<file path="src/rtl/ascii_display_encoder.sv">
// Display-update responder: samples the selected measurement on start, converts it
// to BCD with a sequential shift-add-3 engine and returns six ASCII characters.
module ascii_display_encoder #(
    parameter int unsigned SPEED_WIDTH     = 12,
    parameter int unsigned MAX_SPEED_WIDTH = 12,
    parameter int unsigned AVG_SPEED_WIDTH = 12
) (
    input  logic                       clock,
    input  logic                       reset,
    input  logic                       start,
    input  logic                       AVS,
    input  logic                       DAY,
    input  logic                       MAX,
    input  logic                       TIM,
    input  logic [MAX_SPEED_WIDTH-1:0] max_speed,
    input  logic [SPEED_WIDTH-1:0]     speed,
    input  logic [13:0]                distance,
    input  logic [AVG_SPEED_WIDTH-1:0] avg_speed,
    input  logic [6:0]                 hours,
    input  logic [5:0]                 minutes,
    input  logic [5:0]                 seconds,
    output logic [7:0]                 lower1000,
    output logic [7:0]                 lower0100,
    output logic [7:0]                 lower0010,
    output logic [7:0]                 lower0001,
    output logic [7:0]                 upper10,
    output logic [7:0]                 upper01,
    output logic                       valid_out,
    output logic                       busy
);

    localparam int unsigned OP_W       = 14;
    localparam int unsigned BCD_LO_W   = 16;
    localparam int unsigned BCD_UP_W   = 8;
    localparam int unsigned CNT_W      = 4;
    localparam int unsigned NUM_SHIFTS = 14;
    localparam logic [7:0]  ASCII_BLANK = 8'h20;
    localparam logic [7:0]  ASCII_ZERO  = 8'h30;

    typedef enum logic { ST_IDLE, ST_SHIFT } state_t;
    typedef enum logic [1:0] { SEL_DAY, SEL_AVS, SEL_MAX, SEL_TIM } sel_t;

    state_t               state_q, state_d;
    sel_t                 sel_q, sel_d, sel_new;
    logic [OP_W-1:0]      lo_bin_q, lo_bin_d, up_bin_q, up_bin_d;
    logic [BCD_LO_W-1:0]  lo_bcd_q, lo_bcd_d, lo_adj;
    logic [BCD_UP_W-1:0]  up_bcd_q, up_bcd_d, up_adj;
    logic [CNT_W-1:0]     cnt_q, cnt_d;
    logic [7:0]           lower1000_d, lower0100_d, lower0010_d, lower0001_d;
    logic [7:0]           upper10_d, upper01_d;
    logic                 valid_out_d, busy_d;
    logic [OP_W-1:0]      lo_op, up_op, tim_op;
    logic [6:0]           hrs_sat;
    logic [5:0]           min_sat;
    logic [2:0]           flag_cnt;
    logic [3:0]           d3, d2, d1, d0, u1, u0;
    logic                 seconds_unused;

    // Seconds are reserved for a future display mode.
    assign seconds_unused = ^seconds;

    // Clamp a value to a decimal limit, producing a 14-bit operand.
    function automatic logic [OP_W-1:0] sat14(input logic [31:0] v, input logic [31:0] lim);
        return (v > lim) ? OP_W'(lim) : OP_W'(v);
    endfunction

    // Add 3 to every BCD nibble that is 5 or more (pre-shift correction).
    function automatic logic [BCD_LO_W-1:0] dabble16(input logic [BCD_LO_W-1:0] b);
        logic [BCD_LO_W-1:0] r;
        r = b;
        for (int i = 0; i < 4; i++) begin
            if (r[i*4 +: 4] >= 4'd5) r[i*4 +: 4] = r[i*4 +: 4] + 4'd3;
        end
        return r;
    endfunction

    function automatic logic [BCD_UP_W-1:0] dabble8(input logic [BCD_UP_W-1:0] b);
        logic [BCD_UP_W-1:0] r;
        r = b;
        for (int i = 0; i < 2; i++) begin
            if (r[i*4 +: 4] >= 4'd5) r[i*4 +: 4] = r[i*4 +: 4] + 4'd3;
        end
        return r;
    endfunction

    // Selection update and saturated operand preparation for the accept edge.
    always_comb begin
        flag_cnt = 3'(AVS) + 3'(DAY) + 3'(MAX) + 3'(TIM);
        sel_new  = sel_q;
        if (flag_cnt == 3'd1) begin
            if (DAY)      sel_new = SEL_DAY;
            else if (AVS) sel_new = SEL_AVS;
            else if (MAX) sel_new = SEL_MAX;
            else          sel_new = SEL_TIM;
        end
        hrs_sat = (hours > 7'd99) ? 7'd99 : hours;
        min_sat = (minutes > 6'd59) ? 6'd59 : minutes;
        // hours*100 as (h<<6)+(h<<5)+(h<<2)
        tim_op  = (OP_W'(hrs_sat) << 6) + (OP_W'(hrs_sat) << 5) + (OP_W'(hrs_sat) << 2)
                + OP_W'(min_sat);
        case (sel_new)
            SEL_DAY: lo_op = sat14(32'(distance), 32'd9999);
            SEL_AVS: lo_op = sat14(32'(avg_speed), 32'd9999);
            SEL_MAX: lo_op = sat14(32'(max_speed), 32'd9999);
            default: lo_op = tim_op;
        endcase
        up_op = sat14(32'(speed), 32'd99);
    end

    // BCD digits and the per-cycle shift-add-3 step.
    always_comb begin
        d3     = lo_bcd_q[15:12];
        d2     = lo_bcd_q[11:8];
        d1     = lo_bcd_q[7:4];
        d0     = lo_bcd_q[3:0];
        u1     = up_bcd_q[7:4];
        u0     = up_bcd_q[3:0];
        lo_adj = dabble16(lo_bcd_q);
        up_adj = dabble8(up_bcd_q);
    end

    // Next-state, datapath and registered-output logic.
    always_comb begin
        state_d     = state_q;
        sel_d       = sel_q;
        lo_bin_d    = lo_bin_q;
        up_bin_d    = up_bin_q;
        lo_bcd_d    = lo_bcd_q;
        up_bcd_d    = up_bcd_q;
        cnt_d       = cnt_q;
        lower1000_d = lower1000;
        lower0100_d = lower0100;
        lower0010_d = lower0010;
        lower0001_d = lower0001;
        upper10_d   = upper10;
        upper01_d   = upper01;
        valid_out_d = 1'b0;
        busy_d      = busy;
        case (state_q)
            ST_IDLE: begin
                if (start) begin
                    sel_d    = sel_new;
                    lo_bin_d = lo_op;
                    up_bin_d = up_op;
                    lo_bcd_d = '0;
                    up_bcd_d = '0;
                    cnt_d    = '0;
                    busy_d   = 1'b1;
                    state_d  = ST_SHIFT;
                end
            end
            ST_SHIFT: begin
                if (cnt_q == CNT_W'(NUM_SHIFTS)) begin
                    lower1000_d = (sel_q != SEL_TIM && d3 == 4'd0) ? ASCII_BLANK
                                                                  : ASCII_ZERO + 8'(d3);
                    lower0100_d = (sel_q != SEL_TIM && d3 == 4'd0 && d2 == 4'd0) ? ASCII_BLANK
                                                                                 : ASCII_ZERO + 8'(d2);
                    lower0010_d = ASCII_ZERO + 8'(d1);
                    lower0001_d = ASCII_ZERO + 8'(d0);
                    upper10_d   = (u1 == 4'd0) ? ASCII_BLANK : ASCII_ZERO + 8'(u1);
                    upper01_d   = ASCII_ZERO + 8'(u0);
                    valid_out_d = 1'b1;
                    busy_d      = 1'b0;
                    state_d     = ST_IDLE;
                end else begin
                    lo_bcd_d = BCD_LO_W'(lo_adj << 1) | BCD_LO_W'(lo_bin_q[OP_W-1]);
                    up_bcd_d = BCD_UP_W'(up_adj << 1) | BCD_UP_W'(up_bin_q[OP_W-1]);
                    lo_bin_d = OP_W'(lo_bin_q << 1);
                    up_bin_d = OP_W'(up_bin_q << 1);
                    cnt_d    = cnt_q + CNT_W'(1);
                end
            end
            default: state_d = ST_IDLE;
        endcase
    end

    // State, datapath and output registers.
    always_ff @(posedge clock or negedge reset) begin
        if (!reset) begin
            state_q   <= ST_IDLE;
            sel_q     <= SEL_DAY;
            lo_bin_q  <= '0;
            up_bin_q  <= '0;
            lo_bcd_q  <= '0;
            up_bcd_q  <= '0;
            cnt_q     <= '0;
            lower1000 <= ASCII_BLANK;
            lower0100 <= ASCII_BLANK;
            lower0010 <= ASCII_BLANK;
            lower0001 <= ASCII_BLANK;
            upper10   <= ASCII_BLANK;
            upper01   <= ASCII_BLANK;
            valid_out <= 1'b0;
            busy      <= 1'b0;
        end else begin
            state_q   <= state_d;
            sel_q     <= sel_d;
            lo_bin_q  <= lo_bin_d;
            up_bin_q  <= up_bin_d;
            lo_bcd_q  <= lo_bcd_d;
            up_bcd_q  <= up_bcd_d;
            cnt_q     <= cnt_d;
            lower1000 <= lower1000_d;
            lower0100 <= lower0100_d;
            lower0010 <= lower0010_d;
            lower0001 <= lower0001_d;
            upper10   <= upper10_d;
            upper01   <= upper01_d;
            valid_out <= valid_out_d;
            busy      <= busy_d;
        end
    end

endmodule

</file>
<file path="config.mk">
export PLATFORM = ihp-sg13g2
export DESIGN_NAME = ascii_display_encoder
export DESIGN_NICKNAME = d
export VERILOG_FILES = /design/src/rtl/ascii_display_encoder.sv
export SDC_FILE = /design/constraint.sdc
export NUM_CORES = 1
export LEC_CHECK = 0
export BUFFER_PORTS_ARGS = -buffer_cell sg13g2_buf_2
export CAP_MARGIN = 20
export CELL_PAD_IN_SITES_DETAIL_PLACEMENT = 1
export CELL_PAD_IN_SITES_GLOBAL_PLACEMENT = 2
export CORE_ASPECT_RATIO = 0.75
export CORE_MARGIN = 25
export CORE_UTILIZATION = 39
export DETAILED_ROUTE_END_ITERATION = 16
export HOLD_SLACK_MARGIN = 0.05
export PLACE_DENSITY_LB_ADDON = 0.1
export SYNTH_ARGS = -nofsm -noshare
export SYNTH_HDL_FRONTEND = slang
export SYNTH_SLANG_ARGS = --single-unit
</file>
<file path="constraint.sdc">
create_clock -name clock -period 3.6 [get_ports clock]
set_input_delay 0.18 -clock clock [delete_from_list [all_inputs] [get_ports clock]]
set_output_delay 0.18 -clock clock [all_outputs]
set_load 0.02 [all_outputs]
</file>
Word level (Yosys, flattened, before mapping)
Index checks and enable logic that the tools add are counted.
W data, S select, Z words.
{"block": "classes", "add_sub_neg": 19, "n_lt_le_gt_ge": 10, "eq_ne": 8, "mux": 41, "bitwise_logic": 3, "reduce_logical": 10}
{"operator": "$mux W14", "count": 5}
{"operator": "$pmux W14 S2", "count": 2}
{"operator": "$add A6 B4 Y7 const A", "count": 6}
{"operator": "$pmux W14 S3", "count": 1}
{"operator": "$mux W16", "count": 2}
{"operator": "$pmux W16 S2", "count": 1}
{"operator": "$mux W7", "count": 4}
{"operator": "$ge A4 B3 Y1 const B", "count": 6}
{"operator": "$mux W4", "count": 6}
{"operator": "$add A4 B2 Y4 const B", "count": 4}
{"operator": "$mux W8", "count": 2}
{"operator": "$or A16 B1 Y16", "count": 1}
{"operator": "$pmux W8 S2", "count": 1}
{"operator": "$add A13 B12 Y14", "count": 1}
{"operator": "$add A14 B6 Y14", "count": 1}
{"operator": "$add A14 B9 Y14", "count": 1}
{"operator": "$gt A14 B14 Y1 const B", "count": 1}
{"operator": "$gt A12 B7 Y1 const B", "count": 1}
{"operator": "$logic_not A4 Y1", "count": 3}
{"operator": "$mux W12", "count": 1}
{"operator": "$or A8 B1 Y8", "count": 1}
{"operator": "$pmux W4 S2", "count": 1}
{"operator": "$reduce_and A2 Y1", "count": 4}
{"operator": "$gt A7 B7 Y1 const B", "count": 1}
{"operator": "20 further kinds", "count": 34}
{"block": "totals", "ff_bits": 109, "in_bits": 76, "out_inout_bits": 50, "word_cells": 106}

Longest topological paths before layout
Gate-level depths: netlist (run 1).
{"block": "logic_depth", "depth_word": 9, "ltp_mapped": 12}

Least setup slack after synthesis (run 1)
No wires, ideal clock.
{"block": "synth_path", "kind": "input -> register", "startpoint": "in hours[4]", "endpoint": "reg lo_bin_q[13]", "setup_time_ns": 0.117, "arrival_time_ns": 1.374, "required_ns": 3.482, "slack_ns": 2.109, "path_stages": 10, "path_cell_list": "buf_8 or3_1 buf_4 a22oi_1 or3_2 and4_1 o21ai_1 a21o_1 a221oi_1 a21o_1"}
{"block": "synth_via", "elab_chain_cells": 8}
{"item": "from (decl)", "line": "19", "source": "input logic [6:0] hours,"}
{"item": "$gt A7 B7 Y1", "line": "96", "source": "hrs_sat = (hours > 7'd99) ? 7'd99 : hours;"}
{"item": "$mux W7 (*)", "line": "96"}
{"item": "$add A13 B12 Y14", "line": "99", "source": "tim_op = (OP_W'(hrs_sat) << 6) + (OP_W'(hrs_sat) << 5) + (OP_W'(hrs_sat) << 2)"}
{"item": "$add A14 B9 Y14 (*)", "line": "99"}
{"item": "$add A14 B6 Y14 (*)", "line": "100", "source": "+ OP_W'(min_sat);"}
{"item": "$pmux W14 S3 (*)", "line": "101", "source": "case (sel_new)"}
{"item": "$mux W14 (*)", "line": "141", "source": "if (start) begin"}
{"item": "$pmux W14 S2 (*)", "line": "139", "source": "case (state_q)"}
{"item": "to (signal assigned)", "line": "198", "source": "lo_bin_q <= lo_bin_d;"}
{"item": "to (decl)", "line": "45", "source": "logic [OP_W-1:0] lo_bin_q, lo_bin_d, up_bin_q, up_bin_d;"}
Mark *: on every way between the ends. The rest lies on a longest branch, timed or not. The select of a mux whose other input is x is not followed.
A chain may end at the register's enable or synchronous reset.

Worst setup path in the final report (run 1)
{"block": "layout_path", "startpoint": "reg cnt_q[0]", "endpoint": "reg lo_bcd_q[11]"}
{"block": "layout_via", "elab_chain_cells": 3}
{"item": "from (decl)", "line": "48", "source": "logic [CNT_W-1:0] cnt_q, cnt_d;"}
{"item": "from (signal assigned)", "line": "202", "source": "cnt_q <= cnt_d;"}
{"item": "$eq A4 B4 Y1", "line": "153", "source": "if (cnt_q == CNT_W'(NUM_SHIFTS)) begin"}
{"item": "$ne A2 B2 Y1 (no line)"}
{"item": "$reduce_and A2 Y1 (no line)"}
{"item": "to (signal assigned)", "line": "200", "source": "lo_bcd_q <= lo_bcd_d;"}
{"item": "to (decl)", "line": "46", "source": "logic [BCD_LO_W-1:0] lo_bcd_q, lo_bcd_d, lo_adj;"}
Every way passes these cells.

==> results of run 1 <==
==> metrics by stage <==
stage          cells  worst slack, ns  utilization
3_3_place_gp     813             1.56        0.422
4_1_cts          837             1.52        0.452
5_1_grt          837             1.33        0.452
6_report         837             1.50        0.452
3_5_place_dp     813             1.54        0.422
2_1_floorplan    744             2.11            -
==> synth_stat cells <==
master | number | area (µm²)
buf_1 | 70 | 508
tielo | 1 | 7.26
or3_1 | 6 | 76.2
and2_2 | 1 | 10.9
and2_1 | 12 | 109
a221oi_1 | 22 | 319
dfrbpq_1 | 89 | 4360
a21o_1 | 19 | 241
buf_2 | 5 | 45.4
nor2b_1 | 14 | 127
inv_2 | 4 | 29.0
nand3b_1 | 6 | 76.2
nand2_2 | 1 | 10.9
and4_2 | 1 | 16.3
or4_1 | 3 | 43.5
o21ai_1 | 83 | 753
nor3_1 | 13 | 118
nand2_1 | 54 | 392
or2_2 | 2 | 21.8
or3_2 | 1 | 14.5
nand3_1 | 27 | 245
nor2_1 | 54 | 392
a22oi_1 | 40 | 434
buf_4 | 7 | 102
a21oi_1 | 41 | 372
mux2_2 | 2 | 39.9
and4_1 | 4 | 58.1
mux2_1 | 33 | 599
nand4_1 | 5 | 54.4
nand2b_1 | 17 | 154
inv_1 | 47 | 256
buf_16 | 1 | 45.4
tiehi | 1 | 7.26
or2_1 | 8 | 72.6
xnor2_1 | 13 | 189
xor2_1 | 3 | 43.5
and3_1 | 6 | 76.2
nor4_1 | 5 | 54.4
buf_8 | 7 | 165
==> final cells by class <==
class / count / share of cell area
Clock inverter: 7 / 0.00317
Timing Repair Buffer: 159 / 0.111
Sequential cell: 89 / 0.363
Clock buffer: 17 / 0.0624
Tie cell: 18 / 0.0109
Inverter: 51 / 0.0237
Multi-Input combinational cell: 496 / 0.426
==> state kept, by name, summed over array words and instances, names as in the netlist <==
register / cells
lower0100: 5
cnt_q: 4
lower0001: 5
state_q: 1
lower1000: 5
lower0010: 4
upper01: 4
up_bin_q: 14
busy: 1
up_bcd_q: 8
sel_q: 2
valid_out: 1
lo_bcd_q: 16
upper10: 5
lo_bin_q: 14
==> kinds of logic (layout without fill, tap and decap cells) <==
group | after synthesis | after routing | share of synthesized area
muxes | 35 | 35 | 0.0600
buffers and inverters | 141 | 234 | 0.108
DFF | 89 | 89 | 0.410
xor gates and xnor gates | 16 | 16 | 0.0218
other | 2 | 18 | 0.00136
AOI/OAI and AO/OA | 205 | 205 | 0.199
and+or+nand+nor | 240 | 240 | 0.200
==> critical path, delay by kind of cell, from the launching register on <==
family,cells,cell delay [ns]
AOI/OAI and AO/OA,3,0.50
DFF,1,0.22
and+or+nand+nor,2,0.30
buffers and inverters,6,0.97
==> worst max path at each step <==
stage               startpoint            to  slack (ns)  cells past startpoint
global route          cnt_q[0]  lo_bcd_q[11]        1.33                     11
CTS                   cnt_q[0]  lo_bcd_q[11]        1.52                     11
global placement      hours[2]  lo_bin_q[13]        1.56                     11
finish                cnt_q[0]  lo_bcd_q[11]        1.50                     11
detailed placement    hours[2]  lo_bin_q[13]        1.54                     11
floorplan             hours[4]  lo_bin_q[13]        2.11                     10
==> per-layer routing <==
layer / track usage / share of wire
Metal2: 0.174 / 0.50
Metal3: 0.131 / 0.49
Metal4: 0 / 0.0087
Metal5: 0 / 0
==> report_power, final <==
part / internal, µW / switching [µW] / total (µW)
logic: 564 / 787 / 1350
registers: 1920 / 217 / 2140
clock network: 670 / 308 / 980
==> impl_metrics.ini, run 1 <==
[place]
placed_area_mm2 = 0.0112
place_hpwl_mm = 21.1
portBuffers = 101
globalplace.congestion = 0.567

[die]
die_w_um = 241
fp.dieH_um = 193
nWellTaps = 0
start_util = 0.400
rows = 37
die_area_mm2 = 0.0465
core_area_mm2 = 0.0266
ios = 126

[layout]
layout_commonest_cell = buf_2
nFillCells = 1887
multi_input_area_mm2 = 0.00511
fin_area_mm2 = 0.0120
drive_above_1_share = 0.155
areaGrowthSynthToFinish_pct = 12.9
n_antenna_cell = 0
mostFrequentLayoutCells = buf_2 (101), dfrbpq_1 (89), o21ai_1 (83)
fin_nets = 908
seqCellArea_mm2 = 0.00436

[clock_network]
cts_tree = done
cts_buffers = 17
clockRootBuffer = buf_8
clk_latency_ns = 0.30
post-cts-setup-buffers = 0
clk_pin_slew_ns = 0.03
cts_buffer_depth = 2
clock-sinks = 89
postCtsResizedCells = 0
htreeDepth = 4
ctsHoldBuffers = 0

[yosys]
ys_ff_latch = 89
yosys_warnings = 1
ys_types = 39
synth.cell_area_mm2 = 0.0106
yosysSeqAreaShare = 0.410
syn_area_per_cell_um2 = 14.6
syn_inst = 728

[run]
max_cap_violations = 0

[worst_setup_path]
crit_path_frequent_cell = buf_1
worstSetupEndpointType = flop
rrSetupSlack_ns = 1.50
reg2reg_to = lo_bcd_q[11]
crit_path_max_incr_delay_ns = 0.34
crit_type = flop to flop
crit_chain = nand3b_1 -> o21ai_1 -> buf_1 -> buf_1 -> buf_1 -> buf_1 -> buf_1 -> or3_1 -> o21ai_1 -> a22oi_1 -> inv_1
cp-start-kind = flop
reg2reg_from = cnt_q[0]
r2r_cells = 11
cp_max_fo = 7
required_ns = 3.78
crit_arrival_ns = 2.28
cpMaxStageDelayCell = o21ai_1

[grt]
grt_use_total = 0.0750
grt_pass1_vias = 5854
antenna_found_initial = 0
grt-ovfl-total = 0
grt_max_degree = 17
grt_pass1_wl_mm = 40.7

[sta]
setup_viol = 0
finalCritPeriodShare = 0.583
hold_violations = 0
rsz0062_at_grt = false
fin_setup_tns_ns = 0
finalHoldWorstSlack_ns = 0.121
tightest_slew_ns = 0.446
max_slew_margin = 0.822
finClkSkew_ns = 0.00485
drv_slew = 0
fmax_mhz = 477
drv_fanout = 1
min_period_ns = 2.10

[route]
drt-total-wl_mm = 26.0
drtIter0Drc = 258
dr_wl_metal4_um = 225
wl_per_cell_um = 31.0
drcViolationCount = 0
dr_wl_metal3_mm = 12.7
dr_total_vias = 5362
first_pass_iters = 6
drt-metal2-wl_mm = 13.0
postRouteAntennaNets = 0
viasPerCell = 6.41

[pwr]
ir_drop_uv = 4140
p_total_uw = 4470
p_leak_uw = 0.900
power_density_mw_per_mm2 = 372

[hold_path]
hold_class = input port to asynchronous set/reset pin

[status]
violations = fanout limit
status = finished with violations
(Power assumes the default switching activity.)
==> run 2: changes to the inputs <==
- ABC_AREA: unset -> 1
- CORE_UTILIZATION: 39 -> 34
- clock period: 3.6 -> 2.1 ns (I/O delays scaled with it)
==> impl_metrics.ini, run 2 <==
[grt]
grt_use_total = 0.0689
grt-ovfl-total = 0
grt_max_degree = 17
grt_pass1_wl_mm = 37.2
antenna_found_initial = 0
grt_pass1_vias = 5430

[sta]
drv_fanout = 1
rsz0062_at_grt = false
tightest_slew_ns = 0.317
fin_setup_tns_ns = 0
drv_slew = 0
hold_violations = 0
fmax_mhz = 642
setup_viol = 0
max_slew_margin = 0.873
finClkSkew_ns = 0.00325
min_period_ns = 1.56
finalCritPeriodShare = 0.742

[die]
nWellTaps = 0
die_area_mm2 = 0.0469
core_area_mm2 = 0.0267
start_util = 0.351
fp.dieH_um = 194
ios = 126
rows = 37
die_w_um = 242

[pwr]
internal-power_uw = 5480
switching_share = 0.310
p_leak_uw = 0.948
power_density_mw_per_mm2 = 704
p_sw_uw = 2470
p_seq_frac = 0.463
ir_drop_uv = 6870
power.share.combinational = 0.326
power_frac_clock = 0.211

[worst_setup_path]
crit_arrival_ns = 1.73
cp-start-kind = flop
crit_path_frequent_cell = buf_1
rrSetupSlack_ns = 0.54
worstSetupEndpointType = flop
crit_type = flop to flop
cp_max_fo = 8
crit_path_max_incr_delay_ns = 0.26
reg2reg_from = state_q
r2r_cells = 9
reg2reg_to = up_bcd_q[3]
crit_chain = inv_1 -> nor2_1 -> nand2_1 -> o21ai_1 -> buf_1 -> buf_1 -> buf_1 -> a21oi_1 -> a21oi_1
required_ns = 2.27
cpMaxStageDelayCell = dfrbpq_1

[route]
drt-total-wl_mm = 23.8
drcViolationCount = 0
dr_wl_metal4_um = 202
first_pass_iters = 4
wl_per_cell_um = 28.5
postRouteAntennaNets = 0
drt-metal2-wl_mm = 13.3
viasPerCell = 5.82
dr_wl_metal3_mm = 10.3
dr_total_vias = 4877
drtIter0Drc = 195

[yosys]
ys_ff_latch = 89
syn_inst = 688
yosysSeqAreaShare = 0.465
ys_types = 32
synth.cell_area_mm2 = 0.00938
yosys.area.top_type = dfrbpq_1
synthTopCellsByArea = dfrbpq_1 (46%), o21ai_1 (9.5%), nand2_1 (9.2%), inv_1 (4.9%), nand3_1 (4.0%)
syn_area_per_cell_um2 = 13.6
synth-main-ff-cell = dfrbpq_1
synthTopCellsByCount = nand2_1 (119), o21ai_1 (98), dfrbpq_1 (89)
synth_top_area_frac = 0.465
synth_most_common_cell = nand2_1
yosys_warnings = 1

[clock_network]
cts_tree = done
clockRootBuffer = buf_8
clk_latency_ns = 0.29
cts_buffers = 17
cts_buffer_depth = 2
clock-sinks = 89
postCtsResizedCells = 0
post-cts-setup-buffers = 0
htreeDepth = 4
clk_pin_slew_ns = 0.03

[layout]
n_antenna_cell = 0
largest_reg_flops = 16
top_register = lo_bcd_q
fin_nets = 909
drive_above_1_share = 0.200
utilization = 0.423
areaGrowthSynthToFinish_pct = 20.3
biggestRegsByFlops = lo_bcd_q: 16 flops, lo_bin_q: 14 flops, up_bin_q: 14 flops
mostFrequentLayoutCells = nand2_1 (119), buf_2 (102), o21ai_1 (98)
layout_commonest_cell = nand2_1

[run]
max_cap_violations = 0

[place]
globalplace.congestion = 0.513
place_hpwl_mm = 19.6
portBuffers = 101

[status]
status = finished with violations
violations = fanout limit

[hold_path]
hold_class = input port to flop
min_from = speed[1]
min_to = up_bin_q[1]
min_delay_path_depth = 3
-- run 2: cell types whose count changed after synthesis, moves of 11 or more --
cell	before	now
nand2_1	54	119
inv_1	47	85
mux2_1	33	0
buf_1	70	39
nand2_2	1	28
a221oi_1	22	2
a22oi_1	40	20
o21ai_1	83	98
nand3_1	27	41
a21o_1	19	8
and2_1	12	1
nor2b_1	14	3
-- run 2: area by class of cell --
| class | count | area, µm² |
|---|---|---|
| fillers | 1940 | 15400 |
| flip-flops and latches | 89 | 4360 |
| multi-input cells | 463 | 4160 |
| repair buffers | 154 | 1350 |
| clock buffers | 17 | 749 |
| inverters | 90 | 503 |
| tie cells | 18 | 131 |
| clock inverters | 7 | 38.1 |
-- run 2: layer usage --
metal   share of wire  track usage
Metal2           0.56        0.173
Metal4         0.0085            0
Metal3           0.43        0.110
Metal5         0.0015            0
-- run 2: repair_timing --
item / 4_1_cts / 5_1_grt
endpoints found under the setup margin: 0 / 0
hold buffers: 5 / 0
hold endpoints to repair: 8 / 0
-- run 2: kinds of logic after synthesis --
logic type	synth area share
flip-flops	0.465
AND/OR/NAND/NOR	0.255
buffers and inverters	0.0901
XOR/XNOR	0.0108
AO/OA/AOI/OAI	0.178
other	0.00155
-- run 2: worst max path at each step --
stage	startpoint	endpoint	cells past startpoint
final	state_q	up_bcd_q[3]	9
after global routing	state_q	lo_bcd_q[6]	9
after CTS	state_q	up_bcd_q[3]	9
after detailed placement	DAY	lo_bin_q[8]	13
after global placement	DAY	lo_bin_q[8]	13
after floorplan	hours[5]	lo_bin_q[12]	20
-- run 2: worst max-delay path, delay by kind of cell (launching register included) --
kind                   cells  cell delay (ns)
AND/OR/NAND/NOR            2             0.16
buffers and inverters      4             0.72
AO/OA/AOI/OAI              3             0.29
flip-flops                 1             0.26
-- run 2: power groups by stage --
stage | clock network (µW) | registers [µW] | logic (µW)
6_report | 1680 | 3680 | 2590
3_5_place_dp | 0 | 3710 | 2620
2_1_floorplan | 0 | 3750 | 1640
3_3_place_gp | 0 | 3680 | 2520
5_1_grt | 1770 | 3750 | 2970
4_1_cts | 1710 | 3690 | 2650
-- run 2: through the flow --
stage | total power (µW) | cell area, µm² | cells | worst slack, ns | hold WS [ns]
after global routing | 8490 | 11300 | 838 | 0.359 | 0.0578
after global placement | 6200 | 10400 | 809 | 0.392 | 0.275
after detailed placement | 6320 | 10400 | 809 | 0.329 | 0.282
final | 7950 | 11300 | 838 | 0.542 | 0.0628
after CTS | 8050 | 11300 | 838 | 0.508 | 0.0517
after floorplan | 5390 | 9500 | 704 | 0.739 | 0.202
==> run 3: changes to the inputs <==
- clock period: 2.1 -> 1.5 ns (I/O delays scaled with it)
==> impl_metrics.ini, run 3 (synthesized netlist as in run 2, its figures left out) <==
[die]
nWellTaps = 0
die_w_um = 242
rows = 37
die_area_mm2 = 0.0469
fp.dieH_um = 194
start_util = 0.351
core_area_mm2 = 0.0267
ios = 126

[grt]
grt_use_total = 0.0699
grt-ovfl-total = 0
grt_pass1_wl_mm = 37.6
antenna_found_initial = 0
grt_max_degree = 17
grt_pass1_vias = 5579

[sta]
tightest_slew_ns = 0.285
finalCritPeriodShare = 0.884
finalHoldWorstSlack_ns = 0.0708
setup_viol = 0
min_period_ns = 1.33
setup_ws_ns = 0.173
max_slew_margin = 0.886
drv_fanout = 1
drv_slew = 0
fmax_mhz = 754
rsz0062_at_grt = false
hold_violations = 0
finClkSkew_ns = 0.00433

[route]
drcViolationCount = 0
dr_total_vias = 5009
dr_wl_metal3_mm = 10.2
postRouteAntennaNets = 0
first_pass_iters = 4
viasPerCell = 5.58
wl_per_cell_um = 27.0
dr_wl_metal4_um = 144
drtIter0Drc = 219
drt-metal2-wl_mm = 13.9
maxUsedRoutingLayer = Metal5
drt-total-wl_mm = 24.2

[layout]
seqCellArea_mm2 = 0.00436
nFillCells = 1956
largest_reg_flops = 16
biggestRegsByFlops = lo_bcd_q: 16 flops, lo_bin_q: 14 flops, up_bin_q: 14 flops
mostFrequentLayoutCells = nand2_1 (119), buf_2 (111), o21ai_1 (98)
layout_commonest_cell = nand2_1
multi_input_area_mm2 = 0.00416
areaGrowthSynthToFinish_pct = 25.6
fin_nets = 968
top_register = lo_bcd_q
drive_above_1_share = 0.201
n_antenna_cell = 0

[worst_setup_path]
r2r_cells = 7
worstSetupEndpointType = flop
crit_type = flop to flop
crit_arrival_ns = 1.49
reg2reg_from = state_q
cp-start-kind = flop
rrSetupSlack_ns = 0.17
cp_max_fo = 8
required_ns = 1.66
reg2reg_to = lo_bin_q[2]

[clock_network]
clockRootBuffer = buf_8
cts_tree = done
cts_buffer_depth = 2
cts_buffers = 17
clk_pin_slew_ns = 0.03
post-cts-setup-buffers = 0
clock-sinks = 89
htreeDepth = 4
clk_latency_ns = 0.30

[hold_path]
min_to = cnt_q[3]
min_delay_path_depth = 4
min_from = start
hold_class = input port to flop

[status]
violations = fanout limit
status = finished with violations

[run]
max_cap_violations = 0

[place]
place_hpwl_mm = 20.1
dp_slack_ns = -0.0767
portBuffers = 101
globalplace.congestion = 0.511

[pwr]
ir_drop_uv = 12400
p_leak_uw = 0.912
p_total_uw = 11300
power_density_mw_per_mm2 = 957
-- run 3: changes by cell type in the layout (fill, tap and decap cells not counted) --
cell	previous run	this run
buf_1	47	92
buf_2	102	111
buf_4	0	2
buf_8	1	2
dlygate4sd3_1	5	7
-- run 3: critical path, stage by stage, from the launching register on --
cell and delay, ns:
dfrbpq_1 0.18, buf_1 0.17, o21ai_1 0.21, inv_1 0.08, buf_1 0.18, buf_1 0.21, nand3_1 0.12, o21ai_1 0.05
-- run 3: area by class of cell --
class,instances,area share
flip-flops and latches,89,0.370
multi-input cells,463,0.353
repair buffers,213,0.156
clock buffers,17,0.0636
inverters,90,0.0426
tie cells,18,0.0111
clock inverters,7,0.00323
-- run 3: how the worst max path moves through the flow --
| stage | start | to | slack [ns] | cells past startpoint |
|---|---|---|---|---|
| final | state_q | lo_bin_q[2] | 0.17 | 7 |
| after detailed placement | hours[5] | lo_bin_q[13] | -0.08 | 16 |
| after global routing | state_q | lo_bin_q[1] | 0.02 | 7 |
| after global placement | hours[5] | lo_bin_q[13] | -0.02 | 17 |
| after CTS | state_q | lo_bcd_q[7] | 0.15 | 6 |
| after floorplan | hours[5] | lo_bin_q[12] | 0.17 | 20 |
-- run 3: metal layers --
layer | track usage | vias up
Metal4 | 0 | 2
Metal1 | - | 2699
Metal3 | 0.108 | 30
Metal2 | 0.180 | 2278
Metal5 | 0 | -
-- run 3: through the flow --
stage / cells / utilization / area [µm²] / TNS, ns
finish: 897 / 0.441 / 11800 / 0
floorplan: 704 / - / 9500 / 0
CTS: 897 / 0.441 / 11800 / 0
global placement: 866 / 0.407 / 10900 / -0.0393
global route: 897 / 0.441 / 11800 / 0
detailed placement: 866 / 0.407 / 10900 / -0.260
-- run 3: power breakdown --
group | internal [µW] | switching (µW) | total [µW]
sequential | 4780 | 359 | 5130
combinational | 1400 | 2370 | 3770
clock | 1610 | 755 | 2360
-- run 3: timing repair --
item | CTS | global route
resized for setup | 0 | 1
endpoints found under the hold margin | 9 | 0
hold buffers | 7 | 0
setup endpoints to repair | 0 | 1
